==> src/rtl/bus_dma_master.sv <==
// Single-channel bus DMA master: copies `length` 64-bit words from src to dst,
// one read (REQ/CAP) and one write (WR) bus transaction per word.
module bus_dma_master (
  input  logic        clk,
  input  logic        reset_n,
  input  logic        start,
  input  logic [15:0] src_addr,
  input  logic [15:0] dst_addr,
  input  logic [7:0]  length,
  output logic        busy,
  output logic        done,
  output logic        m_req,
  output logic        m_wr,
  output logic [15:0] m_addr,
  output logic [63:0] m_dout,
  input  logic        m_grant,
  input  logic [63:0] m_din,
  output logic [2:0]  dbg_state
);

  typedef enum logic [2:0] {
    IDLE = 3'd0,
    REQ  = 3'd1,
    CAP  = 3'd2,
    WR   = 3'd3,
    DONE = 3'd4
  } state_e;

  state_e      state_q, state_d;
  logic [15:0] src_q, src_d;
  logic [15:0] dst_q, dst_d;
  logic [7:0]  len_q, len_d;
  logic [7:0]  cnt_q, cnt_d;
  logic [63:0] data_q, data_d;
  logic [15:0] cnt_ext;

  assign cnt_ext   = {8'd0, cnt_q};
  assign m_dout    = data_q;
  assign dbg_state = state_q;

  always_ff @(posedge clk) begin
    if (!reset_n) begin
      state_q <= IDLE;
      src_q   <= '0;
      dst_q   <= '0;
      len_q   <= '0;
      cnt_q   <= '0;
      data_q  <= '0;
    end else begin
      state_q <= state_d;
      src_q   <= src_d;
      dst_q   <= dst_d;
      len_q   <= len_d;
      cnt_q   <= cnt_d;
      data_q  <= data_d;
    end
  end

  // Bus handshake: m_req/m_wr/m_addr/m_dout are a request held stable until an
  // edge with m_grant=1 accepts it; read data arrives on m_din the cycle after
  // the granted read address, so CAP re-presents the address while capturing.
  always_comb begin
    state_d = state_q;
    src_d   = src_q;
    dst_d   = dst_q;
    len_d   = len_q;
    cnt_d   = cnt_q;
    data_d  = data_q;
    busy    = (state_q != IDLE);
    done    = 1'b0;
    m_req   = 1'b0;
    m_wr    = 1'b0;
    m_addr  = 16'h0000;
    case (state_q)
      IDLE: begin
        if (start) begin
          if (length != 8'd0) begin
            src_d   = src_addr;
            dst_d   = dst_addr;
            len_d   = length;
            cnt_d   = 8'd0;
            state_d = REQ;
          end else begin
            state_d = DONE;
          end
        end
      end
      REQ: begin
        m_req  = 1'b1;
        m_addr = src_q + cnt_ext;
        if (m_grant) state_d = CAP;
      end
      CAP: begin
        m_req  = 1'b1;
        m_addr = src_q + cnt_ext;
        if (m_grant) begin
          data_d  = m_din;
          state_d = WR;
        end else begin
          state_d = REQ;
        end
      end
      WR: begin
        m_req  = 1'b1;
        m_wr   = 1'b1;
        m_addr = dst_q + cnt_ext;
        if (m_grant) begin
          cnt_d   = cnt_q + 8'd1;
          state_d = (cnt_q + 8'd1 == len_q) ? DONE : REQ;
        end
      end
      DONE: begin
        done    = 1'b1;
        state_d = IDLE;
      end
      default: state_d = IDLE;
    endcase
  end

endmodule
==> config.mk <==
export PLATFORM = asap7
export DESIGN_NAME = bus_dma_master
export DESIGN_NICKNAME = d
export VERILOG_FILES = /design/src/rtl/bus_dma_master.sv
export SDC_FILE = /design/constraint.sdc
export NUM_CORES = 1
export LEC_CHECK = 0
export ABC_AREA = 1
export ABC_CLOCK_PERIOD_IN_PS = 1110
export BUFFER_PORTS_ARGS = -buffer_cell BUFx2_ASAP7_75t_R
export CORE_UTILIZATION = 55
export CORNER = TC
export DETAILED_ROUTE_END_ITERATION = 10
export HOLD_SLACK_MARGIN = 5.0
export PLACE_DENSITY = 0.88
export SLEW_MARGIN = 15
export SYNTH_ARGS = -nofsm -noshare
export SYNTH_HDL_FRONTEND = slang
export SYNTH_SLANG_ARGS = --single-unit
==> constraint.sdc <==
# times in ps, capacitances in fF
create_clock -name clk -period 1110 [get_ports clk]
set_input_delay 111 -clock clk [delete_from_list [all_inputs] [get_ports clk]]
set_output_delay 111 -clock clk [all_outputs]
set_load 1 [all_outputs]
; Word level (Yosys, flattened, before mapping)
; Cells that the tools add are included.
[totals]
register_bits = 115
in_bits = 108
out_inout_bits = 87
elab_cells = 43
[classes]
add_sub_neg = 3
eq_ne = 9
n_mux = 15
n_reduce_logical = 10
[op_table]
columns = cell, n
row1 = $add A16 B8 Y16, 2
row2 = $pmux W16 S2, 1
row3 = $mux W8, 3
row4 = $pmux W8 S2, 1
row5 = $mux W3, 5
row6 = $pmux W3 S4, 1
row7 = $add A8 B1 Y8 const B, 1
row8 = $eq A8 B8 Y1, 1
row9 = $ne A2 B2 Y1 const B, 4
row10 = $reduce_bool A8 Y1, 1
row11 = $eq A3 B2 Y1 const B, 2
row12 = $reduce_and A3 Y1, 2
row13 = $reduce_and A4 Y1, 1
row14 = $eq A3 B1 Y1 const B, 1
row15 = $eq A3 B3 Y1 const B, 1
row16 = $logic_not A3 Y1, 1
row17 = $mux W1, 3
row18 = $reduce_bool A3 Y1, 1
row19 = $reduce_or A3 Y1, 1
row20 = $mux W2, 1
row21 = $reduce_and A2 Y1, 1
row22 = $reduce_bool A2 Y1, 1
row23 = $reduce_or A2 Y1, 1

; Depth between registers and ports, before layout
; Gate-level depths: netlist of the first run.
[logic_depth]
ltp_word = 5
ltp_mapped = 14
mapped_depth_nobuf = 13

; Least setup slack after synthesis of the first run
; OpenSTA, ideal clock, no wires.
[synth_timing]
kind = reg2out
startpoint = register state_q[0], in the netlist dbg_state[0]
endpoint = output m_addr[9]
arrival_ps = 372.2
required_time_ps = 999.0
setup_slack_ps = 626.8
stages_incl_launch_ff = 14
n_path_buf = 2
path_cell_list = DFFHQNx1 INVx4 NAND3x2 BUFx6f BUFx4f AO21x1 NAND2x1 FAx1 INVx1 NAND2x1 AOI21x1 AOI21x1 OA21x2 NOR2x2
[synth_between]
elab_chain_cells = 3
word_cells_on_any_way = 5
cone_classes = eq/ne: 3 / mux: 1 / reduce/logical: 1
[synth_lines]
columns = item, line
row1 = from (decl), 29  ; state_e state_q, state_d;
row2 = from (signal assigned), 50  ; state_q <= state_d;
row3 = $eq A3 B2 Y1 or $eq A3 B1 Y1 (tied branches), 74  ; case (state_q)
row4 = $reduce_or A2 Y1 (no source line), --
row5 = $pmux W16 S2 *, 74
row6 = to (decl), 14  ; output logic [15:0] m_addr,
; Every way passes the cells marked *; elsewhere a longest branch is shown, timed or not.

; Worst setup path in the final report of the first run
[layout_timing]
startpoint = register state_q[2], in the netlist dbg_state[2]
endpoint = output m_addr[9]
; Same word-level chain as after synthesis.

==> qor.csv, run 1 <==
stage;metric;value;unit
floorplanning;initial_utilization;0.559;
sta;fmax;1520;MHz
floorplanning;die_w;15.1;um
global_routing;grt_pass1_vias;6676;
route;num_vias;6909;
critical_path;slowest_stage;NAND3x2;
route;drc;0;
clock_tree;cts_made_buffers;17;
route;vias_per_cell;6.46;
logic_synthesis;yosys_warnings;1;
min_path;min_path_cells;2;
power;powerDensity;5660;nW/um2
critical_path;startpoint_type;flip-flop;
global_routing;grt_first_pass_wirelength;3.12;mm
status;status;finished, final reports clean;
clock_tree;cts_setup_buffers;0;
critical_path;reg2reg_depth;5;
route;drtPass1Iterations;4;
sta;min_period;659;ps
final_layout;finalNetCount;1070;
global_routing;grt_overflow_total;0;
min_path;min_path_type;in2reg;
clock_tree;path_clk_slew;15;ps
final_layout;final_cell_mix;BUFx2 (194), OA21x2 (181), INVx1 (145);
clock_tree;cts_root_buffer;BUFx4;
clock_tree;htreeDepth;4;
final_layout;syn_to_final_growth;20.4;%
clock_tree;clockBufferDepth;2;
sta;whs;51.4;ps
logic_synthesis;syn-num-nets;900;
logic_synthesis;synth_top_flop_cell;DFFHQNx1;
final_layout;finalInstanceArea;114;um2
route;m4_wirelength;295;um
power;p_leak;112;nW
final_layout;fill_cells;864;
global_routing;track_usage;0.105;
logic_synthesis;yosys.area.top_type;DFFHQNx1;
logic_synthesis;seq_area_frac_synth;0.354;
route;postRouteAntennaNets;0;
place;place_area;108;um2
final_layout;multi_input_area;50.7;um2
critical_path;cp_max_fo;30;
floorplanning;die_h;15.1;um
sta;fin_worst_skew;4.62;ps
route;routed-wl-m3;853;um
power;ir_drop;2040;uV
logic_synthesis;syn_area;94.7;um2
sta;setup_viol;0;
logic_synthesis;synth_top_area_frac;0.354;
sta;rsz0062_at_grt;no;
critical_path;path_cells;NAND3x2, NAND2x2, NOR2x1, OAI21x1, NAND2x1, NOR2x1, INVx1, NOR2x1, AOI21x1, OA21x2, NOR2x2, BUFx2;
critical_path;crit_top_cell;NOR2x1;
route;wl_per_cell;1.80;um
logic_synthesis;synth-seq-cells;115;
floorplanning;die_area;229;um2
clock_tree;cts_resized;0;
flow_run;drv_cap;0;
logic_synthesis;async_reset_ff_frac;0;
final_layout;seq_area;33.5;um2
final_layout;drive_gt1_frac;0.474;
final_layout;n_antenna_cell;0;
logic_synthesis;synth.area.top_cells;DFFHQNx1 (35%), OA21x2 (20%), AOI21x1 (8.0%), INVx1 (6.7%), NOR2x1 (5.2%);
critical_path;end_kind;output pin;
logic_synthesis;netlist-cell-type-count;31;
global_routing;grt_max_degree;92;
clock_tree;cts.sinks;115;
critical_path;crit_arrival;548;ps
sta;hold_viol;0;
clock_tree;cts_hold_buffers;0;
route;drtIter0Drc;114;
floorplanning;placementRows;48;
power;p_total;646;uW
place;place_congestion;0.594;
floorplanning;core-area;169;um2
sta;setup_tns;0;ps
logic_synthesis;syn_inst;791;
logic_synthesis;avgSynthCellArea;0.120;um2
final_layout;final_common_cell;BUFx2;
floorplanning;io_pins;195;
critical_path;cp_slowest_stage_delay;91;ps
sta;drv_slew;0;
critical_path;critPathKind;reg2out;
sta;tightest_slew;262;ps
clock_tree;cts_tree;done;
critical_path;cp.required;999;ps
sta;relSlewSlack;0.181;
final_layout;finish.utilization;0.673;
sta;fin_crit_sh;0.593;
route;drt_wl_total;1.93;mm
place;dp_hpwl;1.49;mm
clock_tree;clk_latency;82;ps
place;place.port_buffers;194;
route;wl_m2;687;um
per-layer routing:
| metal | vias up | part of all wire | track usage |
|---|---|---|---|
| M5 | 0 | 0.046 | 0.0381 |
| M6 | 0 | 0 | 0 |
| M3 | 418 | 0.44 | 0.190 |
| M4 | 104 | 0.15 | 0.0709 |
| M1 | 2875 | - | - |
| M2 | 3512 | 0.36 | 0.220 |
| M7 | - | 0 | 0 |
worst paths after layout:
path	startpoint	to	slack (ps)
setup / recovery	dbg_state[2]	m_addr[9]	451
hold / removal	m_din[6]	m_dout[6]	51
setup reg to reg	dbg_state[2]	m_dout[48]	576
hold reg to reg	len_q[5]	len_q[5]	70
report_power, final:
group | leakage [nW] | total [mW] | internal [mW] | switching [mW]
Clock | 8.68 | 0.157 | 0.102 | 0.0547
Sequential | 25.6 | 0.192 | 0.175 | 0.0168
Combinational | 77.5 | 0.297 | 0.127 | 0.170
Total | 112 | 0.646 | 0.405 | 0.241
per-stage QoR:
stage | setup slack [ps] | instances
final | 451 | 1070
after global routing | 427 | 1070
after CTS | 452 | 1070
after detailed placement | 540 | 1038
after global placement | 548 | 1038
after floorplan | 627 | 791
critical path, delay by kind of cell (launching register included):
family,cells,cell delay [ps]
compound gates,3,77
buf+inv,2,36
flops,1,85
simple gates,7,258
cells in the mapped netlist (all sizes together) (5+ instances only):
master,count
NAND2,35
BUF,47
DFFHQN,115
NOR2,58
XOR2,12
NAND3,18
INV,150
AO21,26
AND3,23
AND2,25
OAI21,24
OA21,181
AOI21,65
NOR3,5
sequential cells by signal (all words and copies together), names as in the netlist:
name and cells:
src_q 16, cnt_q 8, m_dout 64, dbg_state 3
dst_q 16, len_q 8
final cells by class:
| type | instances | area share |
|---|---|---|
| Clock buffer | 25 | 0.0464 |
| Clock inverter | 7 | 0.00537 |
| Inverter | 150 | 0.0585 |
| Multi-Input combinational cell | 479 | 0.444 |
| Sequential cell | 115 | 0.294 |
| Tap cell | 96 | 0.0245 |
| Timing Repair Buffer | 198 | 0.127 |
cell families (layout without fill, tap and decap cells):
kind of cell	after synthesis	count (layout)	share of synthesized area
AOI/OAI and AO/OA	298	298	0.332
xor gates and xnor gates	13	13	0.0220
adders and majority gates	1	1	0.00216
buffers and inverters	197	380	0.111
DFF	115	115	0.354
and+or+nand+nor	167	167	0.179
Power figures use the tool's default switching activity.
==> run 2: changes to the inputs <==
Settings changed: ABC_CLOCK_PERIOD_IN_PS 1110 to 570, CORE_UTILIZATION 55 to 49, PLACE_DENSITY 0.88 to 0.83.
Clock period 1110 ps to 570 ps, I/O delays scaled along.
==> run 2 against run 1 <==
Compared with the run above:
- worst hold slack lost 42 ps
- core utilization fell by 4.4 points
- via count grew 7.7%
- total power up 100%
- global-route usage down 0.11 points
- first-iteration DRC count up 23%
- clock power grew 110%
- final cell count grew 6.9%
- die area grew 11%
- count of clock-buffer cells in the layout is 1 higher
- worst setup slack worse by 420 ps
- non-clock buffer count is 68 higher
==> qor.csv, run 2 (same netlist as run 1, synthesis figures left out) <==
stage;metric;value;unit;change
critical_path;crit_arrival;486;ps;-61 ps
sta;setup_viol;0;;unchanged
floorplanning;core-area;190;um2;+12%
sta;fin_crit_sh;0.953;;
critical_path;r2r_end;dst_q[5];;
final_layout;n_antenna_cell;0;;unchanged
sta;drv_slew;0;;unchanged
final_layout;largest_reg_flops;64;;unchanged
critical_path;cp-startpoint;dbg_state[2];;
floorplanning;initial_utilization;0.497;;-0.0617
final_layout;final_cell_mix;BUFx2 (259), OA21x2 (181), INVx1 (145);;
sta;tightest_slew;256;ps;-6.10 ps
final_layout;syn_to_final_growth;26.5;%;
clock_tree;cts_root_buffer;BUFx4;;
floorplanning;die_area;253;um2;+11%
clock_tree;htreeDepth;4;;unchanged
clock_tree;cts.sinks;115;;unchanged
clock_tree;clockBufferDepth;2;;unchanged
critical_path;critPathKind;reg2out;;
route;num_vias;7440;;+7.7%
clock_tree;cts_made_buffers;17;;unchanged
critical_path;crit_top_cell;NOR2x1;;
floorplanning;io_pins;195;;unchanged
critical_path;r2r_slack;172;ps;-404 ps
flow_run;drv_cap;0;;unchanged
clock_tree;cts_setup_buffers;0;;unchanged
place;dp_hpwl;1.52;mm;+1.9%
critical_path;startpoint_type;flip-flop;;
floorplanning;placementRows;51;;+6.3%
sta;setup_tns;0;ps;unchanged
critical_path;reg2reg_depth;9;;+4
floorplanning;die_h;15.9;um;+5.2%
clock_tree;cts_tree;done;;
status;status;finished, final reports clean;;
route;drtPass1Iterations;4;;unchanged
place;place.port_buffers;194;;unchanged
global_routing;grt_pass1_vias;7319;;+9.6%
final_layout;final_common_cell;BUFx2;;
sta;min_period;543;ps;
floorplanning;die_w;15.9;um;+5.2%
critical_path;crit_buf_inv;3;;+1
sta;rsz0062_at_grt;no;;
global_routing;grt_first_pass_wirelength;3.36;mm;+7.8%
clock_tree;path_clk_slew;14;ps;about the same
final_layout;finish.utilization;0.630;;-0.0439
sta;hold_viol;0;;unchanged
global_routing;track_usage;0.104;;-0.00111
critical_path;end_kind;output pin;;
route;drt_wl_total;2.10;mm;+8.9%
power;p_leak;118;nW;+5.5%
place;place_congestion;0.569;;-4.3%
power;ir_drop;4050;uV;+99%
route;postRouteAntennaNets;0;;unchanged
critical_path;cp_slowest_stage_delay;83;ps;-8 ps
critical_path;r2r-start;dbg_state[0];;
critical_path;cp.required;513;ps;-486 ps
sta;fmax;1840;MHz;
power;powerDensity;10800;nW/um2;+91%
critical_path;path_cells;NAND3x2, BUFx4f, AO21x1, NAND3x1, NAND2x1, NOR2x1, INVx1, NOR2x1, AOI21x1, OA21x2, NOR2x2, BUFx2;;
route;vias_per_cell;6.50;;+0.72%
route;drc;0;;unchanged
final_layout;drive_gt1_frac;0.512;;+0.0372
sta;fin_worst_skew;4.47;ps;-0.151 ps
min_path;holdPathEnd;src_q[3];;
sta;whs;9.43;ps;-42.0 ps
sta;relSlewSlack;0.200;;+0.0191
min_path;hold_start;src_addr[3];;
global_routing;grt_max_degree;68;;-26%
final_layout;finalNetCount;1138;;+6.4%
route;drtIter0Drc;140;;+23%
min_path;min_path_type;in2reg;;
min_path;min_path_cells;4;;+2
global_routing;grt_overflow_total;0;;unchanged
route;wl_per_cell;1.83;um;+1.8%
critical_path;critPathTopFamily;simple AND/OR/NAND/NOR gates;;
critical_path;slowest_stage;DFFHQNx2;;
clock_tree;clk_latency;82;ps;about the same
critical_path;cp_max_fo;25;;-17%
## run 2: changes by cell type in the layout (fill, tap and decap cells not counted)
cell / delta
BUFx2: +65
BUFx4f: -1
BUFx3: +1
INVx3: -1
DFFHQNx1: -3
BUFx6f: +2
BUFx10: +1
BUFx24: +1
DFFHQNx2: +3
INVx5: +1
INVx6: -1
## run 2: metrics by stage
step           area (um2)  power [mW]  setup slack [ps]  std cells
6_report              120        1.30              26.7       1144
5_1_grt               120        1.34              4.44       1144
4_1_cts               120        1.30              4.64       1144
3_5_place_dp          109       0.967              88.6       1048
3_3_place_gp          109       0.963              95.9       1048
2_1_floorplan        94.7       0.874               141        791
## run 2: timing repair
item,in CTS,in global routing
pin swaps,1,0
endpoints found under the hold margin,64,0
setup endpoints to repair,1,9
hold buffers,64,0
resized for setup,1,6
## run 2: layout make-up
| class | count | area [um2] |
|---|---|---|
| tap | 102 | 2.97 |
| clock inverter | 6 | 0.525 |
| fill | 940 | 70.5 |
| sequential | 115 | 33.6 |
| inverter | 150 | 6.68 |
| clock buffer | 26 | 5.77 |
| multi-input combinational | 479 | 50.7 |
| timing repair buffer | 266 | 19.7 |
## run 2: metal layers
layer / GRT usage / wire (um) / vias to the layer above
M7: 0 / 0 / -
M6: 0 / 0 / 0
M5: 0.0380 / 111 / 0
M4: 0.0642 / 294 / 105
M3: 0.200 / 961 / 501
M2: 0.210 / 729 / 3823
M1: - / - / 3011
## run 2: power by group
part           internal [mW]  switching, mW
clock network          0.218          0.106
logic                  0.258          0.337
registers              0.342         0.0328
## run 2: worst min-delay path: stages
cell	delay, ps
BUFx2	15
INVx1	8
AOI21x1	9
OA21x2	16
## run 2: worst max path at each step
stage | to | cells after the start
after global placement | m_addr[9] | 12
final | m_addr[9] | 12
after global routing | m_addr[12] | 14
after floorplan | m_addr[9] | 13
after CTS | m_addr[9] | 13
after detailed placement | m_addr[9] | 12
